[src/rtl/sram_stream_fifo.sv]
// Stream FIFO controller in front of a 64-word 1RW1R SRAM macro: port 0 writes from the
// upstream stream, port 1 reads into a two-entry output buffer feeding the downstream stream.
module sram_stream_fifo #(
  parameter int DATA_WIDTH = 8,
  parameter int ADDR_WIDTH = 6,
  parameter int DEPTH      = 1 << ADDR_WIDTH
) (
  input  logic                  clk,
  input  logic                  rst,
  input  logic                  s_valid,
  output logic                  s_ready,
  input  logic [DATA_WIDTH-1:0] s_data,
  output logic                  m_valid,
  input  logic                  m_ready,
  output logic [DATA_WIDTH-1:0] m_data,
  output logic [ADDR_WIDTH:0]   count,
  output logic                  sram_csb0,
  output logic                  sram_web0,
  output logic [ADDR_WIDTH-1:0] sram_addr0,
  output logic [DATA_WIDTH-1:0] sram_din0,
  output logic                  sram_csb1,
  output logic [ADDR_WIDTH-1:0] sram_addr1,
  input  logic [DATA_WIDTH-1:0] sram_dout1
);

  localparam int CW = ADDR_WIDTH + 1;

  logic [ADDR_WIDTH-1:0] wptr_q, wptr_d, rptr_q, rptr_d;
  logic [ADDR_WIDTH-1:0] addr0_q, addr1_q;
  logic [DATA_WIDTH-1:0] din0_q;
  logic [DATA_WIDTH-1:0] obuf0_q, obuf0_d, obuf1_q, obuf1_d;
  logic [CW-1:0]         words_q, words_d;
  logic [1:0]            occ_q, occ_d;
  logic                  inflight_q;
  logic                  push_s, pop_s, issue_s;
  logic [2:0]            pending_s;

  // Handshakes and macro pin drive; address/data pins hold their last value when idle
  always_comb begin
    s_ready   = !rst && (words_q < CW'(DEPTH));
    push_s    = s_valid && s_ready;
    m_valid   = (occ_q != 2'd0);
    pop_s     = m_valid && m_ready;
    pending_s = {1'b0, occ_q} + {2'b00, inflight_q} - {2'b00, pop_s};
    issue_s   = !rst && (words_q != {CW{1'b0}}) && (pending_s < 3'd2);

    sram_csb0 = !push_s;
    sram_web0 = !push_s;
    if (push_s) begin
      sram_addr0 = wptr_q;
      sram_din0  = s_data;
    end else begin
      sram_addr0 = addr0_q;
      sram_din0  = din0_q;
    end

    sram_csb1 = !issue_s;
    if (issue_s) begin
      sram_addr1 = rptr_q;
    end else begin
      sram_addr1 = addr1_q;
    end

    m_data = obuf0_q;
    count  = words_q + CW'(inflight_q) + CW'(occ_q);
  end

  // Next-state for pointers, SRAM occupancy and the output buffer
  always_comb begin
    wptr_d  = wptr_q;
    rptr_d  = rptr_q;
    words_d = words_q;
    obuf0_d = obuf0_q;
    obuf1_d = obuf1_q;
    occ_d   = occ_q;

    if (push_s) begin
      wptr_d = wptr_q + {{(ADDR_WIDTH-1){1'b0}}, 1'b1};
    end else begin
      wptr_d = wptr_q;
    end

    if (issue_s) begin
      rptr_d = rptr_q + {{(ADDR_WIDTH-1){1'b0}}, 1'b1};
    end else begin
      rptr_d = rptr_q;
    end

    case ({push_s, issue_s})
      2'b10:   words_d = words_q + {{(CW-1){1'b0}}, 1'b1};
      2'b01:   words_d = words_q - {{(CW-1){1'b0}}, 1'b1};
      default: words_d = words_q;
    endcase

    // Pop shifts the head first, so returning data lands right behind what remains
    if (pop_s) begin
      obuf0_d = obuf1_q;
      occ_d   = occ_q - 2'd1;
    end else begin
      occ_d   = occ_q;
    end

    if (inflight_q) begin
      if (occ_d == 2'd0) begin
        obuf0_d = sram_dout1;
      end else begin
        obuf1_d = sram_dout1;
      end
      occ_d = occ_d + 2'd1;
    end else begin
      occ_d = occ_d;
    end
  end

  // State registers; reset also drops any read still in flight
  always_ff @(posedge clk) begin
    if (rst) begin
      wptr_q     <= {ADDR_WIDTH{1'b0}};
      rptr_q     <= {ADDR_WIDTH{1'b0}};
      addr0_q    <= {ADDR_WIDTH{1'b0}};
      addr1_q    <= {ADDR_WIDTH{1'b0}};
      din0_q     <= {DATA_WIDTH{1'b0}};
      obuf0_q    <= {DATA_WIDTH{1'b0}};
      obuf1_q    <= {DATA_WIDTH{1'b0}};
      words_q    <= {CW{1'b0}};
      occ_q      <= 2'd0;
      inflight_q <= 1'b0;
    end else begin
      wptr_q     <= wptr_d;
      rptr_q     <= rptr_d;
      addr0_q    <= sram_addr0;
      addr1_q    <= sram_addr1;
      din0_q     <= sram_din0;
      obuf0_q    <= obuf0_d;
      obuf1_q    <= obuf1_d;
      words_q    <= words_d;
      occ_q      <= occ_d;
      inflight_q <= issue_s;
    end
  end

endmodule
[config.mk]
export PLATFORM = asap7
export DESIGN_NAME = sram_stream_fifo
export DESIGN_NICKNAME = d
export VERILOG_FILES = /design/src/rtl/sram_stream_fifo.sv
export SDC_FILE = /design/constraint.sdc
export NUM_CORES = 1
export LEC_CHECK = 0
export BUFFER_PORTS_ARGS = -buffer_cell BUFx2_ASAP7_75t_R
export CORE_UTILIZATION = 56
export CORNER = TC
export DETAILED_ROUTE_END_ITERATION = 16
export GPL_TIMING_DRIVEN = 0
export PLACE_DENSITY = 0.83
export SLEW_MARGIN = 20
export SYNTH_ARGS = -nofsm -noshare
export SYNTH_HDL_FRONTEND = slang
export SYNTH_SLANG_ARGS = --single-unit
[constraint.sdc]
# times in ps, capacitances in fF
create_clock -name clk -period 410 [get_ports clk]
set_input_delay 20.5 -clock clk [delete_from_list [all_inputs] [get_ports clk]]
set_output_delay 20.5 -clock clk [all_outputs]
set_load 1 [all_outputs]
==> results of run 1 <==
## routing by layer
metal / GRT usage / share of wire / wire, um / up-vias
M1: - / - / - / 1248
M2: 0.1731 / 0.37 / 277 / 1553
M3: 0.1708 / 0.47 / 355 / 183
M4: 0.03945 / 0.12 / 89 / 38
M5: 0.03690 / 0.045 / 34 / 0
M6: 0 / 0 / 0 / 0
M7: 0 / 0 / 0 / -
## critical path: cells and delay by family (launching register included)
kind                       cells  cell delay [ps]
adders and majority gates      1               48
and+or+nand+nor                4               88
AOI/OAI and AO/OA              3              104
buffers and inverters          2               36
DFF                            1               73
xor gates and xnor gates       1               34
## final cells by class
| class | instances | area (um2) | area share |
|---|---|---|---|
| multi-input combinational | 215 | 22.19 | 0.4278 |
| buffer | 22 | 2.216 | 0.04272 |
| clock inverter | 3 | 0.2479 | 0.004778 |
| clock buffer | 13 | 1.166 | 0.02248 |
| sequential | 58 | 16.91 | 0.3260 |
| tap | 64 | 1.866 | 0.03598 |
| timing repair buffer | 80 | 5.832 | 0.1124 |
| inverter | 29 | 1.443 | 0.02782 |
## kinds of logic after synthesis
family | after synthesis | share of synthesized area
buffers and inverters | 51 | 0.08527
and+or+nand+nor | 132 | 0.2848
xor gates and xnor gates | 11 | 0.04127
AOI/OAI and AO/OA | 69 | 0.1787
adders and majority gates | 3 | 0.01432
DFF | 58 | 0.3956
## cells in the final DEF (no fill, tap or decap), types with 2 or more instances in the layout
| cell type | instances |
|---|---|
| AO22x1 | 2 |
| XNOR2x2 | 6 |
| OR3x1 | 11 |
| NAND2x2 | 2 |
| AND2x2 | 35 |
| BUFx4f | 6 |
| OAI21x1 | 5 |
| AND4x1 | 2 |
| BUFx2 | 102 |
| OA211x2 | 18 |
| NOR2x1 | 20 |
| INVx1 | 25 |
| NAND2x1 | 29 |
| OR4x1 | 5 |
| AO21x1 | 13 |
| AND3x2 | 3 |
| AND4x2 | 3 |
| XOR2x2 | 5 |
| FAx1 | 3 |
| INVx2 | 2 |
| INVx3 | 2 |
| OA21x2 | 15 |
| DFFHQNx1 | 58 |
| BUFx6f | 3 |
| AND3x1 | 14 |
| BUFx3 | 2 |
| AOI21x1 | 13 |
| OR2x2 | 2 |
## per-stage QoR
| stage | instance area, um2 | utilization | setup WS [ps] | hold slack (ps) | cells |
|---|---|---|---|---|---|
| after floorplan | 42.75 | - | 39.91 | 15.21 | 324 |
| after global placement | 48.92 | 0.6512 | 18.12 | 36.00 | 447 |
| after detailed placement | 48.92 | 0.6512 | 15.83 | 36.12 | 447 |
| after CTS | 51.72 | 0.6885 | 11.54 | 3.776 | 482 |
| after global routing | 51.88 | 0.6906 | 0.7123 | 0.4164 | 484 |
| final | 51.88 | 0.6906 | 13.42 | 5.265 | 484 |
## report_power, final
| part | switching (mW) | internal [mW] |
|---|---|---|
| clock | 0.0637 | 0.0467 |
| combinational | 0.181 | 0.189 |
| sequential | 0.0258 | 0.227 |
| total | 0.271 | 0.463 |
## repair_timing
item,4_1_cts,5_1_grt
hold buffers,19,2
endpoints found under the setup margin,0,1
resized for setup,0,1
endpoints found under the hold margin,18,2
## flip-flops by register name (all words and copies together), names as in the netlist
signal	cells
inflight_q	1
din0_q	8
obuf1_q	8
words_q	7
m_data	8
addr1_q	6
occ_q	2
wptr_q	6
addr0_q	6
rptr_q	6
## worst max path at each step
stage	from	endpoint	slack, ps	cells past startpoint
after floorplan	occ_q[0]	words_q[4]	40	11
after global placement	occ_q[0]	words_q[4]	18	11
after detailed placement	occ_q[0]	words_q[4]	16	11
after CTS	words_q[0]	count[6]	12	8
after global routing	occ_q[0]	count[6]	0.7	8
final	occ_q[1]	words_q[4]	13	11
==> impl_metrics.env, run 1 <==
export IMPL_period_needed_ps=396.6
export IMPL_worst_pin_slew_ps=93.05
export IMPL_hold_path_endpoint="obuf1_q[7]"
export IMPL_dp_hpwl_um=561.4
export IMPL_grtUsageTotal=0.08557
export IMPL_path_clk_slew_ps=32
export IMPL_rsz0062_at_grt="false"
export IMPL_initial_core_util=0.5691
export IMPL_grt_pass1_vias=2902
export IMPL_setup_viol=0
export IMPL_p_total_mw=0.7336
export IMPL_synth_cells=324
export IMPL_synth_nets=347
export IMPL_critPathSlowestCell="DFFHQNx1"
export IMPL_cts_sinks=58
export IMPL_finalSetupTns_ps=0
export IMPL_synth_top_area_share=0.3956
export IMPL_worstPathCellList="AO21x1 > OA211x2 > BUFx6f > NAND2x2 > INVx4 > FAx1 > AND3x1 > NAND3x1 > AO22x1 > XOR2x2 > AND2x2"
export IMPL_synthTopCellsByArea="DFFHQNx1, AND2x2, NAND2x1, OA211x2, NOR2x1"
export IMPL_cp_arrival_ps=447
export IMPL_startpoint_type="flop"
export IMPL_area_growth_syn_to_layout_pct=21.35
export IMPL_netlist_top_cells_count="DFFHQNx1, AND2x2, NAND2x1, INVx1, NOR2x1"
export IMPL_seq_area_frac_synth=0.3956
export IMPL_path_class="reg2reg"
export IMPL_avgSynthCellArea_um2=0.1319
export IMPL_tritoncts="done"
export IMPL_cts_buffer_depth=2
export IMPL_die_w_um=10.74
export IMPL_worstHoldPathType="in2reg"
export IMPL_rr_endpoint="words_q[4]"
export IMPL_synth_most_common_cell="DFFHQNx1"
export IMPL_finalHoldViolCount=0
export IMPL_layout_drive_gt1_share=0.5190
export IMPL_first_pass_iters=4
export IMPL_yosysTopAreaCell="DFFHQNx1"
export IMPL_dr_total_vias=3022
export IMPL_skew_ps=5.948
export IMPL_grt_overflow=0
export IMPL_num_rows=32
export IMPL_power_density_nw_per_um2=14140
export IMPL_cp_max_fo=10
export IMPL_max_freq_ghz=2.522
export IMPL_gp_congestion=0.5557
export IMPL_leakage_nw=48.80
export IMPL_cts_made_buffers=9
export IMPL_reg2reg_depth=11
export IMPL_holdCritStartpoint="sram_dout1[7]"
export IMPL_num_fill_cells=402
export IMPL_clock_latency_ps=61
export IMPL_cts_setup_buffers=0
export IMPL_finalCritPeriodShare=0.9673
export IMPL_syn_area_um2=42.75
export IMPL_ys_seq_elements=58
export IMPL_synth_ff_type="DFFHQNx1"
export IMPL_required_ps=460
export IMPL_drt_initial_drc_count=58
export IMPL_routed_wirelength_um=756
export IMPL_port_buffer_count=59
export IMPL_yosysWarnings=1
export IMPL_status="completed"
export IMPL_die_area_um2=115.3
export IMPL_io_pins=60
export IMPL_antenna_left=0
export IMPL_maxSlewViolCount=0
export IMPL_drv_cap=0
export IMPL_ys_types=39
export IMPL_core_um2=75.12
export IMPL_clockRootBuffer="BUFx2"
export IMPL_r2r_start="occ_q[1]"
export IMPL_route_detailed_drc=0
export IMPL_vdd_drop_max_v=0.003422
export IMPL_wl_per_cell_um=1.562
export IMPL_hold_depth=3
export IMPL_layout_nets=438
export IMPL_h_tree_depth=3
export IMPL_grt_max_degree=12
export IMPL_slowest_delay_ps=73
export IMPL_relSlewSlack=0.7092
export IMPL_post_drt_via_cell_ratio=6.244
export IMPL_diodes=0
export IMPL_endpoint_kind="flop"
export IMPL_synthArstFlopShare=0
export IMPL_grt_pass1_wl_um=1248
export IMPL_rrSetupSlack_ps=13
export IMPL_dieHeight_um=10.74
Note: power is estimated with default switching activity, not from simulation.
==> inputs of run 2 (changes only) <==
--- a/config.mk
+++ b/config.mk
@@ -5,12 +5,13 @@
 export SDC_FILE = /design/constraint.sdc
 export NUM_CORES = 1
 export LEC_CHECK = 0
+export ABC_AREA = 1
 export BUFFER_PORTS_ARGS = -buffer_cell BUFx2_ASAP7_75t_R
-export CORE_UTILIZATION = 56
+export CORE_UTILIZATION = 57
 export CORNER = TC
 export DETAILED_ROUTE_END_ITERATION = 16
 export GPL_TIMING_DRIVEN = 0
-export PLACE_DENSITY = 0.83
+export PLACE_DENSITY = 0.84
 export SLEW_MARGIN = 20
 export SYNTH_ARGS = -nofsm -noshare
 export SYNTH_HDL_FRONTEND = slang
==> run 2 against run 1 <==
Sequential power grew 2%. Clock power shrank 5%. Synthesized cell count increased by 7.7%. Count of clock-buffer cells in the layout down 4. Total power increased by 11%. Critical endpoint is now words_q[6]. Highest routed layer unchanged.
==> impl_metrics.env, run 2 <==
export IMPL_worstPathCellList="BUFx3 > NAND2x1 > NOR2x1 > AOI21x1 > NAND2x2 > NOR2x2 > FAx1 > INVx1 > OAI21x1 > NOR2x1 > NAND3x1 > NAND2x1 > AND2x4 > NOR2x2"
export IMPL_netlist_top_cells_count="DFFHQNx1, INVx1, NAND2x1, AO21x1, NOR2x1"
export IMPL_ys_types=27
export IMPL_num_rows=32
export IMPL_dp_hpwl_um=579.7
export IMPL_critPathBufInv=2
export IMPL_ys_seq_elements=58
export IMPL_wl_per_cell_um=1.529
export IMPL_synthArstFlopShare=0
export IMPL_cp_max_fo=5
export IMPL_critPathSlowestCell="DFFHQNx1"
export IMPL_post_drt_via_cell_ratio=6.105
export IMPL_worst_pin_slew_ps=81.47
export IMPL_status="completed"
export IMPL_vdd_drop_max_v=0.003596
export IMPL_port_buffer_count=59
export IMPL_area_sequential_um2=16.91
export IMPL_cp_arrival_ps=441
export IMPL_synth_most_common_cell="DFFHQNx1"
export IMPL_io_pins=60
export IMPL_num_fill_cells=424
export IMPL_rrSetupSlack_ps=19
export IMPL_mostFrequentLayoutCell="BUFx2"
export IMPL_die_w_um=10.77
export IMPL_grt_overflow=0
export IMPL_max_freq_ghz=2.558
export IMPL_cts_made_buffers=9
export IMPL_layout_nets=451
export IMPL_p_comb_frac=0.555
export IMPL_yosysTopAreaCell="DFFHQNx1"
export IMPL_synth_ff_type="DFFHQNx1"
export IMPL_tritoncts="done"
export IMPL_drt_initial_drc_count=53
export IMPL_rsz0062_at_grt="true"
export IMPL_clockRootBuffer="BUFx2"
export IMPL_layout_drive_gt1_share=0.4388
export IMPL_gp_congestion=0.5416
export IMPL_dp_cells=472
export IMPL_finalHoldViolCount=0
export IMPL_first_pass_iters=4
export IMPL_grt_max_degree=13
export IMPL_avgSynthCellArea_um2=0.1255
export IMPL_antenna_left=0
export IMPL_leakage_nw=44.80
export IMPL_fin_util=0.6918
export IMPL_route_detailed_drc=0
export IMPL_path_class="reg2reg"
export IMPL_p_switching_mw=0.3337
export IMPL_intPower_mw=0.4794
export IMPL_cts_buffer_depth=2
export IMPL_slowest_delay_ps=65
export IMPL_multi_input_area_um2=23.28
export IMPL_final_cells=497
export IMPL_clockPowerShare=0.129
export IMPL_yosysWarnings=1
export IMPL_setup_viol=0
export IMPL_grtUsageTotal=0.08597
export IMPL_synth_nets=372
export IMPL_path_clk_slew_ps=38
export IMPL_core_um2=75.12
export IMPL_finalCritPeriodShare=0.9536
export IMPL_diodes=0
export IMPL_grt_pass1_vias=2955
export IMPL_ctsResizeCount=0
export IMPL_whs_ps=6.637
export IMPL_path_delay_family="simple AND/OR/NAND/NOR gates"
export IMPL_synth_cells=349
export IMPL_required_ps=460
export IMPL_switching_share=0.4104
export IMPL_endpoint_kind="flop"
export IMPL_dr_total_vias=3034
export IMPL_cts_sinks=58
export IMPL_synth_top_area_share=0.3860
export IMPL_area_growth_syn_to_layout_pct=18.60
export IMPL_layout_common_cells="BUFx2, DFFHQNx1, INVx1, NAND2x1, AO21x1"
export IMPL_dieHeight_um=10.77
export IMPL_skew_ps=6.637
export IMPL_grt_pass1_wl_um=1259
export IMPL_relSlewSlack=0.7454
export IMPL_period_needed_ps=391.0
export IMPL_die_area_um2=115.9
export IMPL_h_tree_depth=3
export IMPL_syn_area_um2=43.81
export IMPL_startpoint_type="flop"
export IMPL_pwr_share_seq=0.317
export IMPL_synthTopCellsByArea="DFFHQNx1, NAND2x1, AO21x1, NOR2x1, AND2x2"
export IMPL_drv_cap=0
export IMPL_worstHoldPathType="in2reg"
export IMPL_clock_latency_ps=64
export IMPL_routed_wirelength_um=760
export IMPL_initial_core_util=0.5833
export IMPL_power_density_nw_per_um2=15650
export IMPL_maxSlewViolCount=0
export IMPL_seq_area_frac_synth=0.3860
==> run 2: stage by stage <==
| stage | cell area [um2] | worst slack, ps | total power [mW] | setup TNS [ps] |
|---|---|---|---|---|
| after detailed placement | 49.98 | 28.30 | 0.7154 | 0 |
| after global routing | 51.96 | -0.08721 | 0.8457 | -0.08721 |
| final | 51.96 | 19.02 | 0.8132 | 0 |
| after CTS | 51.88 | 6.220 | 0.8152 | 0 |
| after global placement | 49.98 | 31.98 | 0.7109 | 0 |
| after floorplan | 43.81 | 53.76 | 0.6303 | 0 |
==> run 2: final timing paths <==
kind	startpoint	to	depth (start not counted)
hold / removal	sram_dout1[6]	obuf1_q[6]	3
hold reg to reg	wptr_q[1]	wptr_q[1]	2
setup reg to reg	words_q[0]	words_q[6]	14
setup / recovery	words_q[0]	words_q[6]	14
==> run 2: logic make-up after synthesis <==
logic type / count (synthesis) / share of synthesized area
XOR/XNOR: 11 / 0.04027
buffers and inverters: 66 / 0.08253
adder cells (fa/ha/maj): 3 / 0.01398
AO/OA/AOI/OAI: 86 / 0.2027
flip-flops: 58 / 0.3860
AND/OR/NAND/NOR: 125 / 0.2745
==> run 2: repair_timing <==
| action | CTS | global route |
|---|---|---|
| hold buffers | 8 | 0 |
| setup buffers | 0 | 1 |
| endpoints found under the hold margin | 8 | 0 |
| setup endpoints to repair | 0 | 2 |
==> run 2: area by class of cell <==
cell class                      count  share of cell area
Timing Repair Buffer               68             0.09568
Sequential cell                    58              0.3255
Buffer                             16             0.02581
Clock buffer                        9             0.01263
Inverter                           50             0.04377
Multi-Input combinational cell    225              0.4481
Clock inverter                      7             0.01263
Tap cell                           64             0.03591
==> run 2: tightest hold or removal path: stages <==
cell	delay, ps
BUFx2	14
OR3x1	14
OA211x2	22
==> run 2: power groups by stage <==
stage | sequential, mW | clock, mW | combinational (mW)
after CTS | 0.259 | 0.105 | 0.451
after detailed placement | 0.268 | 0 | 0.448
after global placement | 0.267 | 0 | 0.444
final | 0.258 | 0.105 | 0.451
after global routing | 0.260 | 0.111 | 0.475
after floorplan | 0.265 | 0 | 0.366
==> run 2: per-layer routing <==
| metal | global-route usage | vias up | wire, um |
|---|---|---|---|
| M7 | 0 | - | 0 |
| M2 | 0.1812 | 1556 | 277 |
| M4 | 0.02116 | 52 | 59 |
| M3 | 0.1736 | 158 | 380 |
| M5 | 0.04473 | 0 | 42 |
| M1 | - | 1268 | - |
| M6 | 0 | 0 | 0 |
==> inputs of run 3 (changes only) <==
==> constraint.sdc (replaced) <==
# times in ps, capacitances in fF
create_clock -name clk -period 410 [get_ports clk]
set_input_delay 82 -clock clk [delete_from_list [all_inputs] [get_ports clk]]
set_output_delay 82 -clock clk [all_outputs]
set_load 1 [all_outputs]
==> run 3 against run 2 <==
The flow now finishes with violations (setup timing). Final area grew 3.5%. Fmax is 8.3% lower. Sequential share of layout area down 1.1 points. Setup slack got worse by 36 ps. Sequential cell count unchanged. Sequential power barely moved. Core utilization increased by 2.4 points. First-iteration DRC count increased by 28%. Combinational power up 12%. Wire length is 5.7% higher. Non-clock buffer count up 10. Total power rose by 6.5%. Critical path type is now reg2out. Largest cell class unchanged. Largest power group unchanged. Highest routed layer unchanged.
==> impl_metrics.env, run 3 (same netlist as run 2, synthesis figures left out) <==
export IMPL_dieHeight_um=10.77
export IMPL_mostFrequentLayoutCell="BUFx2"
export IMPL_holdBufCountCts=0
export IMPL_worstHoldPathType="in2reg"
export IMPL_fin_util=0.7156
export IMPL_grt_pass1_vias=2966
export IMPL_post_drt_via_cell_ratio=6.262
export IMPL_wl_per_cell_um=1.584
export IMPL_route_detailed_drc=0
export IMPL_gp_congestion=0.5416
export IMPL_diodes=0
export IMPL_layout_drive_gt1_share=0.4695
export IMPL_die_area_um2=115.9
export IMPL_drt_initial_drc_count=68
export IMPL_startpoint_type="flop"
export IMPL_io_pins=60
export IMPL_power_density_nw_per_um2=16120
export IMPL_skew_ps=6.375
export IMPL_required_ps=328
export IMPL_maxSlewViolCount=0
export IMPL_clockRootBuffer="BUFx2"
export IMPL_cp_arrival_ps=345
export IMPL_first_pass_iters=4
export IMPL_cp_max_fo=3
export IMPL_worst_pin_slew_ps=61.90
export IMPL_num_rows=32
export IMPL_leakage_nw=48.78
export IMPL_area_growth_syn_to_layout_pct=22.70
export IMPL_cts_made_buffers=9
export IMPL_status="complete, but fails checks"
export IMPL_routed_wirelength_um=803
export IMPL_grt_pass1_wl_um=1275
export IMPL_finalCritPeriodShare=1.040
export IMPL_cts_sinks=58
export IMPL_violations="setup timing"
export IMPL_finalSetupTns_ps=-44.94
export IMPL_initial_core_util=0.5833
export IMPL_antenna_left=0
export IMPL_core_um2=75.12
export IMPL_max_freq_ghz=2.344
export IMPL_num_fill_cells=411
export IMPL_relSlewSlack=0.8066
export IMPL_drv_cap=0
export IMPL_worst_slack_ps=-16.56
export IMPL_cts_buffer_depth=2
export IMPL_layout_common_cells="BUFx2, DFFHQNx1, INVx1, NAND2x1, AO21x1"
export IMPL_clock_latency_ps=64
export IMPL_path_clk_slew_ps=37
export IMPL_grt_overflow=0
export IMPL_path_class="reg2out"
export IMPL_grtUsageTotal=0.08679
export IMPL_finalHoldViolCount=0
export IMPL_rsz0062_at_grt="true"
export IMPL_die_w_um=10.77
export IMPL_dp_hpwl_um=579.7
export IMPL_vdd_drop_max_v=0.003991
export IMPL_setup_viol=8
export IMPL_dp_slack_ps=-0.1796
export IMPL_dr_total_vias=3175
export IMPL_p_total_mw=0.8664
export IMPL_tritoncts="done"
export IMPL_h_tree_depth=3
export IMPL_endpoint_kind="output port"
export IMPL_period_needed_ps=426.6
export IMPL_grt_max_degree=13
export IMPL_port_buffer_count=59
export IMPL_whs_ps=53.49
export IMPL_layout_nets=461
-- run 3: cell types whose count changed in the layout (fill, tap and decap cells not counted), moves of 3 or more --
cell	delta
BUFx2	-21
BUFx6f	+7
BUFx3	+25
INVx1	-4
INVx2	+3
-- run 3: final cells by class --
class / count / area [um2] / area share
tap: 64 / 1.866 / 0.03472
inverter: 50 / 2.362 / 0.04394
clock buffer: 9 / 0.6561 / 0.01221
sequential: 58 / 16.93 / 0.3149
timing repair buffer: 79 / 6.430 / 0.1196
clock inverter: 7 / 0.6561 / 0.01221
buffer: 15 / 1.443 / 0.02685
multi-input combinational: 225 / 23.42 / 0.4356
-- run 3: path summary, 6_finish.rpt --
| path | to | cells after the start | from | slack (ps) |
|---|---|---|---|---|
| min | din0_q[3] | 3 | s_data[3] | 53 |
| max reg2reg | words_q[4] | 15 | inflight_q | 17 |
| min reg2reg | wptr_q[1] | 2 | wptr_q[1] | 63 |
| max | count[6] | 10 | inflight_q | -17 |
-- run 3: critical path: stages, from the launching register on --
cell and delay, ps:
DFFHQNx1 60, BUFx6f 21, INVx4 7, FAx1 19
INVx1 19, FAx1 39, NOR2x1 28, AND3x2 28
NAND2x1 13, XOR2x2 29, BUFx3 18
-- run 3: routing by layer --
layer | share of wire | GRT usage | wire (um)
M6 | 0 | 0 | 0
M3 | 0.51 | 0.1755 | 407
M2 | 0.37 | 0.1845 | 296
M5 | 0.051 | 0.04286 | 41
M7 | 0 | 0 | 0
M4 | 0.071 | 0.02152 | 57
-- run 3: what timing repair did --
action / CTS / global route
gates resized for setup: 16 / 20
setup buffers: 9 / 12
setup endpoints to repair: 24 / 20
pin swaps: 7 / 15
-- run 3: per-stage QoR --
step	cell area, um2	cells
6_report	53.76	507
5_1_grt	53.76	507
4_1_cts	52.49	497
3_5_place_dp	49.98	472
3_3_place_gp	49.98	472
2_1_floorplan	43.81	349
-- run 3: power by group --
| group | internal (mW) | switching [mW] | total [mW] | leakage [nW] |
|---|---|---|---|---|
| Sequential | 0.235 | 0.0229 | 0.258 | 13.0 |
| Clock | 0.0315 | 0.0734 | 0.105 | 1.41 |
| Combinational | 0.252 | 0.252 | 0.504 | 34.4 |
